[src/rtl/fios_pkg.sv]
// Shared definitions for the FIOS final-subtraction stage: word width and FSM state encoding.
package fios_pkg;

  localparam int WORD_W = 17;

  typedef enum logic [1:0] {
    IDLE    = 2'd0,
    COLLECT = 2'd1,
    DECIDE  = 2'd2,
    OUTPUT  = 2'd3
  } fios_fs_state_t;

endpackage

[src/rtl/fios_word_sub.sv]
// One word of the borrow chain: {bout, diff} = a - b - bin, modulo 2^WORD_W.
module fios_word_sub
  import fios_pkg::*;
(
  input  logic [WORD_W-1:0] a,
  input  logic [WORD_W-1:0] b,
  input  logic              bin,
  output logic [WORD_W-1:0] diff,
  output logic              bout
);

  // The extra top bit of the widened difference is set exactly when a < b + bin.
  assign {bout, diff} = {1'b0, a} - {1'b0, b} - {{WORD_W{1'b0}}, bin};

endmodule

[src/rtl/fios_final_sub.sv]
// Captures the multiplier's word-serial result, subtracts p on the fly and streams out
// either the raw result or result - p, whichever is the reduced value.
module fios_final_sub
  import fios_pkg::*;
#(
  parameter int s = 8
) (
  input  logic                  clock_i,
  input  logic                  reset_n_i,
  input  logic [s*WORD_W-1:0]   p_i,
  input  logic                  res_valid_i,
  input  logic [WORD_W-1:0]     res_i,
  output logic                  ready_o,
  output logic                  out_valid_o,
  input  logic                  out_ready_i,
  output logic [WORD_W-1:0]     out_word_o,
  output logic                  out_last_o,
  output logic                  overrun_o
);

  localparam int IDX_W  = $clog2(s + 1);
  localparam int OIDX_W = (s > 1) ? $clog2(s) : 1;
  localparam logic [IDX_W-1:0]  IDX_CARRY  = IDX_W'(s);
  localparam logic [OIDX_W-1:0] OIDX_LAST  = OIDX_W'(s - 1);

  fios_fs_state_t     state;
  logic [IDX_W-1:0]   idx;
  logic [OIDX_W-1:0]  oidx;
  logic               borrow;
  logic               carry_nz;
  logic               final_borrow;
  logic               sel_diff;
  logic               overrun;

  logic [WORD_W-1:0]  res_buf  [s];
  logic [WORD_W-1:0]  diff_buf [s];
  logic [WORD_W-1:0]  p_words  [s];

  logic               collecting;
  logic               data_word;
  logic               buf_we;
  logic [WORD_W-1:0]  p_sel;
  logic               sub_bin;
  logic [WORD_W-1:0]  sub_diff;
  logic               sub_bout;

  for (genvar k = 0; k < s; k++) begin : g_p_words
    assign p_words[k] = p_i[k*WORD_W +: WORD_W];
  end

  // idx is 0 whenever the FSM sits in IDLE, so IDLE and COLLECT share one datapath.
  assign collecting = (state == IDLE) || (state == COLLECT);
  assign data_word  = (idx < IDX_CARRY);
  assign buf_we     = res_valid_i && collecting && data_word;
  assign p_sel      = data_word ? p_words[idx[OIDX_W-1:0]] : '0;
  assign sub_bin    = (state == COLLECT) ? borrow : 1'b0;

  fios_word_sub u_word_sub (
    .a    (res_i),
    .b    (p_sel),
    .bin  (sub_bin),
    .diff (sub_diff),
    .bout (sub_bout)
  );

  // NOTE: the word buffers carry no reset; every entry is rewritten before it is read.
  always_ff @(posedge clock_i) begin
    if (buf_we) begin
      res_buf[idx[OIDX_W-1:0]]  <= res_i;
      diff_buf[idx[OIDX_W-1:0]] <= sub_diff;
    end
  end

  // NOTE: all state registers use non-blocking assignments so every read sees the pre-edge value.
  always_ff @(posedge clock_i or negedge reset_n_i) begin
    if (!reset_n_i) begin
      state        <= IDLE;
      idx          <= '0;
      oidx         <= '0;
      borrow       <= 1'b0;
      carry_nz     <= 1'b0;
      final_borrow <= 1'b0;
      sel_diff     <= 1'b0;
    end else begin
      case (state)
        IDLE, COLLECT: begin
          if (res_valid_i) begin
            if (data_word) begin
              borrow <= sub_bout;
              idx    <= idx + 1'b1;
              state  <= COLLECT;
            end else begin
              // Carry word: subtract only the pending borrow.
              carry_nz     <= |res_i;
              final_borrow <= sub_bout;
              borrow       <= 1'b0;
              idx          <= '0;
              state        <= DECIDE;
            end
          end
        end
        DECIDE: begin
          sel_diff <= carry_nz | ~final_borrow;
          oidx     <= '0;
          state    <= OUTPUT;
        end
        OUTPUT: begin
          if (out_ready_i) begin
            if (oidx == OIDX_LAST) begin
              oidx  <= '0;
              state <= IDLE;
            end else begin
              oidx <= oidx + 1'b1;
            end
          end
        end
        default: state <= IDLE;
      endcase
    end
  end

  always_ff @(posedge clock_i or negedge reset_n_i) begin
    if (!reset_n_i) begin
      overrun <= 1'b0;
    end else if (res_valid_i && !collecting) begin
      overrun <= 1'b1;
    end
  end

  assign ready_o     = collecting;
  assign out_valid_o = (state == OUTPUT);
  assign out_last_o  = out_valid_o && (oidx == OIDX_LAST);
  assign out_word_o  = out_valid_o ? (sel_diff ? diff_buf[oidx] : res_buf[oidx]) : '0;
  assign overrun_o   = overrun;

endmodule

[config.mk]
export PLATFORM = asap7
export DESIGN_NAME = fios_final_sub
export DESIGN_NICKNAME = d
export VERILOG_FILES = /design/src/rtl/fios_pkg.sv /design/src/rtl/fios_word_sub.sv /design/src/rtl/fios_final_sub.sv
export SDC_FILE = /design/constraint.sdc
export NUM_CORES = 1
export LEC_CHECK = 0
export BUFFER_PORTS_ARGS = -buffer_cell BUFx2_ASAP7_75t_R
export CORE_ASPECT_RATIO = 1.25
export CORE_UTILIZATION = 54
export CORNER = TC
export DETAILED_ROUTE_END_ITERATION = 10
export PLACE_DENSITY = 0.76
export SKIP_CTS_REPAIR_TIMING = 1
export SLEW_MARGIN = 10
export SYNTH_ARGS = -nofsm -noshare
export SYNTH_HDL_FRONTEND = slang
export SYNTH_SLANG_ARGS = --single-unit
export TNS_END_PERCENT = 10
[constraint.sdc]
# times in ps, capacitances in fF
create_clock -name clock_i -period 850 [get_ports clock_i]
set_clock_uncertainty 10 [all_clocks]
set_input_delay 170 -clock clock_i [delete_from_list [all_inputs] [get_ports clock_i]]
set_output_delay 170 -clock clock_i [all_outputs]
set_load 2 [all_outputs]
== Word-level counts from Yosys, hierarchy flattened ==
Memories as Yosys holds them, arrays and structs flattened.
Cells that the tools add are included.

* Logic and storage cells: 60
* Memory bits (writable): 272
* Bits of input ports: 157
* Output and inout bits: 21
* Memories: 2
* Bits in registers: 14

* Reductions and logical operators: 14
* Equality and inequality tests: 7
* Add/sub/neg operators: 4
* Order comparisons: 2
* Muxes and demuxes: 19
* Bitwise operators: 4

{| class="wikitable"
|+ Memories
! memory !! depth !! bits a word !! read ports !! clocked after memory_dff !! write ports !! RTL line !! RTL
|-
| diff_buf || 8 || 17 || 1 || 0 || 1 || fios_final_sub.sv:36 || <nowiki>logic [WORD_W-1:0] diff_buf [s];</nowiki>
|-
| res_buf || 8 || 17 || 1 || 0 || 1 || fios_final_sub.sv:35 || <nowiki>logic [WORD_W-1:0] res_buf [s];</nowiki>
|}

{| class="wikitable"
|+ Operators by type and width
! kind !! count
|-
| two-way mux 17 bit || 5
|-
| binary-select mux 17 bit (select 3 bit) || 1
|-
| subtractor 17 x 17 -> 18 bit || 1
|-
| subtractor 18 x 1 -> 18 bit || 1
|-
| OR reduction 17 bit || 1
|-
| two-way mux 2 bit || 4
|-
| two-way mux 3 bit || 2
|-
| one-hot mux 2 bit (3 select lines) || 1
|-
| one-hot mux 3 bit (2 select lines) || 1
|-
| AND reduction 3 bit || 2
|-
| adder 4 x 1 -> 4 bit, second input constant || 1
|-
| equality test 2 bit, second input constant || 2
|-
| greater-or-equal comparator 4 bit, second input constant || 1
|-
| logical AND 1 bit || 4
|-
| < comparator 4 bit, second input constant || 1
|-
| two-way mux 1 bit || 4
|-
| two-way mux 4 bit || 1
|-
| inequality test 2 x 1 -> 1 bit, second input constant || 2
|-
| NOT 3 -> 4 bit || 1
|-
| AND reduction 2 bit || 2
|-
| adder 3 x 1 -> 3 bit, second input constant || 1
|-
| equality test 3 bit, second input constant || 1
|-
| equality test 2 x 1 -> 1 bit, second input constant || 1
|-
| zero test 2 bit || 1
|-
| 7 further kinds || 8
|}

== Longest topological paths before layout ==
Gate-level depths: netlist of the first run.

* Depth in word-level cells: 8
* Gate-level depth with buffers: 18

== Hierarchy ==
Synthesis of the first run repeated with hierarchy kept, for this count alone.

* Cells, all modules: 1841
* Area total of the unflattened synthesis: 230.379 µm²

{| class="wikitable"
|+ Modules (own cells, without submodules)
! module !! area each (µm²) !! times used !! cells each
|-
| fios_final_sub || 206.978 || 1 || 1624
|-
| fios_word_sub || 23.401 || 1 || 217
|}

== Least setup slack after synthesis of the first run ==
OpenSTA, ideal clock, no wires.

* Path kind: reg-to-reg
* Start: register idx[1]
* End: memory diff_buf[4][14]
* Path slack: 223.5 ps
* Stages on the path, launching flop included: 18
* Data arrival time: 595.3 ps
* Library setup time: 21.1 ps
* Cells stage by stage: DFFASRHQNx1 BUFx3 BUFx2 BUFx2 NAND2x1 OA211x2 OR3x1 AO21x1 FAx1 INVx1 FAx1 MAJx2 AO221x1 AO32x1 OA21x2 OA222x2 XNOR2x2 AOI21x1

* Cells in the longest elaborated chain, start to end: 7

{| class="wikitable"
|+ RTL lines
! item !! RTL line !! RTL
|-
| from (decl) || fios_final_sub.sv:27 || <nowiki>logic [IDX_W-1:0] idx;</nowiki>
|-
| from (signal assigned) || fios_final_sub.sv:90 || <nowiki>idx <= idx + 1'b1;</nowiki>
|-
| NOT 3 -> 4 bit (implied by the code) || fios_final_sub.sv:55 || <nowiki>assign p_sel = data_word ? p_words[idx[OIDX_W-1:0]] : '0;</nowiki>
|-
| binary-select mux 17 bit (select 3 bit) || fios_final_sub.sv:55 ||
|-
| two-way mux 17 bit (implied by the code) (2 in a row) || fios_final_sub.sv:55 ||
|-
| two-way mux 17 bit || fios_final_sub.sv:55 ||
|-
| subtractor 17 x 17 -> 18 bit || fios_word_sub.sv:13 || <nowiki>assign {bout, diff} = {1'b0, a} - {1'b0, b} - {{WORD_W{1'b0}}, bin};</nowiki>
|-
| subtractor 18 x 1 -> 18 bit || fios_word_sub.sv:13 ||
|-
| to (decl) || fios_final_sub.sv:36 ||
|}

Several ways; a longest one is shown, not always the timed one. The select of a mux whose other input is x is not followed.

== Final worst setup path of the first run ==
* Start: register oidx[0]
* End: output out_word_o[3]

* Cells in the longest elaborated chain, start to end: 3

{| class="wikitable"
|+ RTL lines
! item !! RTL line !! RTL
|-
| from (decl) || fios_final_sub.sv:28 || <nowiki>logic [OIDX_W-1:0] oidx;</nowiki>
|-
| from (signal assigned) || fios_final_sub.sv:113 || <nowiki>oidx <= oidx + 1'b1;</nowiki>
|-
| memory read (8 x 17 bit) (on tied branches) || -- ||
|-
| two-way mux 17 bit * (2 in a row) || fios_final_sub.sv:133 || <nowiki>assign out_word_o = out_valid_o ? (sel_diff ? diff_buf[oidx] : res_buf[oidx]) : '0;</nowiki>
|-
| to (decl) || fios_final_sub.sv:16 || <nowiki>output logic [WORD_W-1:0] out_word_o,</nowiki>
|}

Every way passes the cells marked *; elsewhere a longest branch is shown, timed or not.

==> impl_metrics.json, run 1 <==
{
  "start_util_pct": 54.80,
  "tightest_slew_ps": 247.6,
  "avgSynthCellArea_sq_um": 0.1204,
  "crit_path_start": "oidx[0]",
  "r2r_start": "idx[0]",
  "rows": 87,
  "syn_to_final_growth_pct": 6.137,
  "num-nets-final": 2256,
  "wirelength_um": 5816,
  "period_share_pct": 83.69,
  "hold_class": "reg -> reg",
  "grt_use_total_pct": 12.69,
  "start_kind": "flop",
  "crit_path_top_delay_cell": "DFFASRHQNx1",
  "fmax_mhz": 1406,
  "grt_setup_unrepaired": "no",
  "dp_hpwl_um": 3929,
  "synth-seq-cells": 286,
  "path_cells": "BUFx10 -> BUFx24 -> AND2x2 -> AO21x1 -> OA21x2 -> OA21x2 -> OR3x1 -> INVx1 -> OA21x2 -> BUFx2",
  "antenna_cells": 0,
  "numClockSinks": 286,
  "via_count": 18280,
  "worst_slew_margin_rel_pct": 22.61,
  "timing.rr.end": "diff_buf[2][14]",
  "drcViolationCount": 0,
  "hold_viol": 0,
  "overflow": 0,
  "crit_top_cell": "OA21x2",
  "ys_warn_count": 1,
  "cap_viol_max_count": 0,
  "die-area_sq_um": 542.8,
  "crit_required_ps": 670,
  "nFillCells": 2351,
  "clk_latency_ps": 86,
  "post_drt_via_cell_ratio": 8.022,
  "place_congestion": 0.5651,
  "r2r_cells": 14,
  "slowest_delay_ps": 78,
  "cts.clk_slew.worst_paths_ps": 17,
  "synthDistinctLibCells": 46,
  "finalMaxSlewViolations": 0,
  "path_class": "reg -> out",
  "die_w_um": 21.04,
  "firstDrtPassIters": 4,
  "ys_async_sr_fraction_pct": 4.895,
  "cts-root-buf": "BUFx8",
  "crit_fanout": 108,
  "setup_tns_ps": 0,
  "core_sq_um": 446.5,
  "grt_pass1_vias": 16360,
  "period_minus_slack_ps": 711.4,
  "syn_inst": 2033,
  "htree_levels": 1,
  "ys.flop_type": "DFFHQNx1",
  "cp-endpoint": "out_word_o[3]",
  "finalSetupViolCount": 0,
  "ys_seq_area_share_pct": 34.58,
  "grt_pass1_wl_um": 8869,
  "grt_max_degree": 139,
  "cts_buffers": 16,
  "die_y_um": 25.80,
  "drive_gt1_share_pct": 36.01,
  "drt_iter0_drc": 374,
  "io_buffer_count": 177,
  "syn_area_sq_um": 244.7,
  "io_pins": 178,
  "final_antenna_net_count": 0,
  "status": "complete, no violations",
  "wl_per_cell_um": 2.552,
  "rrSetupSlack_ps": 183,
  "arrival_ps": 531,
  "cp-end-kind": "output port",
  "cts_tree": "built",
  "postLayoutCoreUtil_pct": 58.17,
  "cts_max_path_buffers": 3
}
## logic make-up after synthesis
group	synth area share [%]
AO/OA/AOI/OAI	29.07
other	0.01788
adder cells (fa/ha/maj)	0.3277
AND/OR/NAND/NOR	25.40
XOR/XNOR	2.497
buffers and inverters	8.109
flip-flops	34.58
## final cells by class
| cell class | count | area (sq um) | area share, % |
|---|---|---|---|
| multi-input cells | 1413 | 140.2 | 53.98 |
| clock buffers | 24 | 6.197 | 2.386 |
| flip-flops and latches | 286 | 84.62 | 32.58 |
| well taps | 174 | 5.074 | 1.954 |
| tie cells | 14 | 0.6124 | 0.2358 |
| inverters | 164 | 7.232 | 2.784 |
| clock inverters | 2 | 0.1166 | 0.04491 |
| repair buffers | 202 | 15.67 | 6.035 |
## critical path, delay by kind of cell, from the launching register on
family          cells  cell delay [ps]
compound gates      4               88
flops               1               78
simple gates        2               89
buf+inv             4              115
## state kept, by name, summed over array words and instances (netlist names)
name	flops
sel_diff	1
final_borrow	1
diff_buf	136
oidx	3
idx	4
carry_nz	1
state	2
borrow	1
res_buf	136
overrun_o	1
## worst min path at each step
| stage | startpoint | end | slack [ps] | depth (start not counted) |
|---|---|---|---|---|
| 6_report | diff_buf[6][1] | diff_buf[6][1] | 42 | 1 |
| 5_1_grt | diff_buf[2][1] | diff_buf[2][1] | 44 | 1 |
| 4_1_cts | diff_buf[6][0] | diff_buf[6][0] | 42 | 1 |
| 3_5_place_dp | diff_buf[6][0] | diff_buf[6][0] | 42 | 1 |
| 3_3_place_gp | diff_buf[6][0] | diff_buf[6][0] | 41 | 1 |
| 2_1_floorplan | diff_buf[6][0] | diff_buf[6][0] | 40 | 1 |
## metrics by stage
stage / setup slack (ps) / hold WS [ps] / instance area [sq um] / cells
floorplan: 223.5 / 40.07 / 245.3 / 2046
global placement: 183.7 / 41.22 / 253.0 / 2252
detailed placement: 178.3 / 41.95 / 253.0 / 2252
CTS: 190.0 / 41.92 / 259.3 / 2278
global route: 155.2 / 43.70 / 259.7 / 2279
finish: 138.6 / 42.01 / 259.7 / 2279
## Yosys cell counts (4+ instances only)
cell / n / share of area (%)
AND2x2: 175 / 6.3
AND3x1: 87 / 3.1
AO21x1: 292 / 10
AO221x1: 8 / 0.48
AO32x1: 5 / 0.24
AOI211x1: 5 / 0.36
AOI21x1: 51 / 2.4
BUFx2: 155 / 4.6
BUFx3: 12 / 0.43
DFFASRHQNx1: 14 / 2.2
DFFHQNx1: 272 / 32
INVx1: 162 / 2.9
NAND2x1: 197 / 7.0
NOR2x1: 108 / 3.9
NOR3x1: 4 / 0.26
OA211x2: 134 / 6.4
OA21x2: 126 / 5.3
OA221x2: 10 / 0.95
OA22x2: 6 / 0.36
OAI21x1: 18 / 0.86
OAI22x1: 6 / 0.36
OR2x2: 24 / 0.86
OR3x1: 68 / 2.4
OR4x1: 18 / 0.75
OR5x1: 4 / 0.19
XNOR2x2: 28 / 1.8
XOR2x2: 9 / 0.59
## layer usage
| metal | track usage (%) | routed length (um) |
|---|---|---|
| M5 | 1.691 | 84 |
| M4 | 3.373 | 747 |
| M2 | 30.02 | 2111 |
| M3 | 26.45 | 2872 |
| M6 | 0 | 0 |
| M7 | 0 | 0 |
## placed cells by master (no fill, tap or decap), drive strengths merged
| cell type | n |
|---|---|
| DFFHQN | 272 |
| AO22 | 2 |
| OAI21 | 18 |
| FA | 2 |
| AOI211 | 5 |
| AND4 | 4 |
| NAND2 | 198 |
| AND3 | 87 |
| OAI22 | 6 |
| AOI21 | 51 |
| NOR3 | 4 |
| OA22 | 6 |
| AO31 | 1 |
| NAND3 | 3 |
| AOI221 | 3 |
| AO221 | 8 |
| TIEHI | 14 |
| OA221 | 10 |
| OR3 | 69 |
| AO32 | 5 |
| OR2 | 24 |
| OR5 | 4 |
| MAJ | 3 |
| XNOR2 | 29 |
| AO21 | 292 |
| OA211 | 134 |
| OR4 | 18 |
| AO211 | 3 |
| XOR2 | 9 |
| NOR2 | 109 |
| INV | 166 |
| OA222 | 3 |
| OA21 | 126 |
| AND2 | 176 |
| BUF | 226 |
| AND5 | 1 |
| DFFASRHQN | 14 |
Power of run 1 is not shown: default switching activity piles up to over one toggle a cycle in this logic, so the estimate is an artifact.
==> run 2: changes to the inputs <==
--- a/config.mk
+++ b/config.mk
@@ -10,7 +10,7 @@
 export CORE_UTILIZATION = 54
 export CORNER = TC
 export DETAILED_ROUTE_END_ITERATION = 10
-export PLACE_DENSITY = 0.76
+export PLACE_DENSITY = 0.79
 export SKIP_CTS_REPAIR_TIMING = 1
 export SLEW_MARGIN = 10
 export SYNTH_ARGS = -nofsm -noshare
==> constraint.sdc (replaced) <==
# times in ps, capacitances in fF
create_clock -name clock_i -period 590 [get_ports clock_i]
set_clock_uncertainty 10 [all_clocks]
set_input_delay 118 -clock clock_i [delete_from_list [all_inputs] [get_ports clock_i]]
set_output_delay 118 -clock clock_i [all_outputs]
set_load 2 [all_outputs]
==> run 2 against run 1 <==
Net effect: the flow now finishes with violations (setup timing); non-clock buffer count is 40 higher; setup slack worse by 140 ps; sequential share of layout area is 0.45 points lower; sequential cell count stayed put; core utilization is 0.81 points higher; worst hold slack worse by 17 ps; cell count is 1.8% higher; cell area is 1.4% higher; routed wire length is 1.4% higher; first-iteration DRC count is 8.6% higher; die area stayed put; largest cell class unchanged.
==> impl_metrics.json, run 2 (synthesized netlist as in run 1, its figures left out) <==
{
  "grt_pass1_vias": 16800,
  "hold_viol": 0,
  "cts_buffers": 16,
  "start_util_pct": 54.80,
  "status": "finished, violations left",
  "die_w_um": 21.04,
  "final_antenna_net_count": 0,
  "period_minus_slack_ps": 593.9,
  "antenna_cells": 0,
  "finalMaxSlewViolations": 0,
  "path_cells": "BUFx6f -> BUFx4f -> NAND2x1 -> OA211x2 -> OR3x1 -> AND3x1 -> OA21x2 -> BUFx2",
  "die-area_sq_um": 542.8,
  "tightest_slew_ps": 236.4,
  "cts-root-buf": "BUFx8",
  "period_share_pct": 100.7,
  "clk_latency_ps": 86,
  "cap_viol_max_count": 0,
  "dp_hpwl_um": 4107,
  "fmax_mhz": 1684,
  "cts.clk_slew.worst_paths_ps": 20,
  "core_sq_um": 446.5,
  "cts_tree": "built",
  "grt_use_total_pct": 12.89,
  "nFillCells": 2362,
  "drcViolationCount": 0,
  "final_common_cell": "AO21x1",
  "drive_gt1_share_pct": 37.25,
  "layout_setup_ws_ps": -3.881,
  "hold_class": "in -> async",
  "violations": "setup timing",
  "cp-end-kind": "output port",
  "rows": 87,
  "crit_fanout": 34,
  "die_y_um": 25.80,
  "path_class": "reg -> out",
  "num-nets-final": 2296,
  "grt_pass1_wl_um": 8994,
  "io_buffer_count": 177,
  "post_drt_via_cell_ratio": 7.989,
  "grt_max_degree": 88,
  "syn_to_final_growth_pct": 7.609,
  "cts_max_path_buffers": 3,
  "wl_per_cell_um": 2.543,
  "worst_slew_margin_rel_pct": 26.12,
  "wirelength_um": 5897,
  "firstDrtPassIters": 4,
  "drt_iter0_drc": 406,
  "place_congestion": 0.5829,
  "setup_tns_ps": -9.188,
  "io_pins": 178,
  "finalSetupViolCount": 4,
  "numClockSinks": 286,
  "slowest_delay_ps": 79,
  "via_count": 18530,
  "crit_path_top_delay_cell": "DFFASRHQNx1",
  "overflow": 0,
  "crit_required_ps": 462,
  "grt_setup_unrepaired": "yes",
  "arrival_ps": 466,
  "start_kind": "flop",
  "htree_levels": 1,
  "layout_common_cells": "292 x AO21x1, 272 x DFFHQNx1, 197 x NAND2x1, 180 x BUFx2, 175 x AND2x2"
}
## run 2: changes by cell type in the layout (fill, tap and decap cells not counted), sizes merged
| cell | delta |
|---|---|
| INV | +1 |
| BUF | +39 |
## run 2: cell type report
class	count	area, sq um	share of cell area, %
Clock inverter	3	0.2916	0.1107
Sequential cell	286	84.62	32.14
Tap cell	174	5.074	1.927
Inverter	164	7.232	2.746
Tie cell	14	0.6124	0.2326
Multi-Input combinational cell	1413	140.2	53.24
Clock buffer	23	5.672	2.154
Timing Repair Buffer	242	19.62	7.453
## run 2: path summary, 6_finish.rpt
kind	start	endpoint	slack, ps	depth (start not counted)
worst max-delay path	oidx[0]	out_word_o[6]	-4	8
worst min-delay path	reset_n_i	overrun_o	25	1
worst max register to register	idx[0]	diff_buf[6][16]	17	13
worst min register to register	diff_buf[6][0]	diff_buf[6][0]	41	1
max in group asynchronous	reset_n_i	oidx[2]	521	1
min in group clock_i	diff_buf[6][0]	diff_buf[6][0]	41	1
## run 2: worst max-delay path, delay by kind of cell (launching register included)
kind | cells | cell delay (ps)
AOI/OAI and AO/OA | 2 | 59
DFF | 1 | 79
buffers and inverters | 3 | 117
and+or+nand+nor | 3 | 81
## run 2: through the flow
step	setup slack (ps)	hold slack, ps	util [%]	instances	instance area (sq um)
after global placement	-5.382	41.32	57.50	2289	256.7
final	-3.881	25.19	58.97	2319	263.3
after global routing	-2.425	23.04	58.97	2319	263.3
after CTS	-4.467	25.31	58.83	2315	262.7
after detailed placement	-7.597	41.67	57.50	2289	256.7
after floorplan	0.9527	40.07	-	2046	245.6
## run 2: per-layer routing
metal  GRT usage [%]  wire [um]  vias up
M7                 0          0        -
M6                 0          0        0
M5             1.676         87        0
M4             3.686        839       73
M3             27.24       2949     1363
M2             29.82       2020    10020
M1                 -          -     7075
Power of run 2 is left out for the same reason.
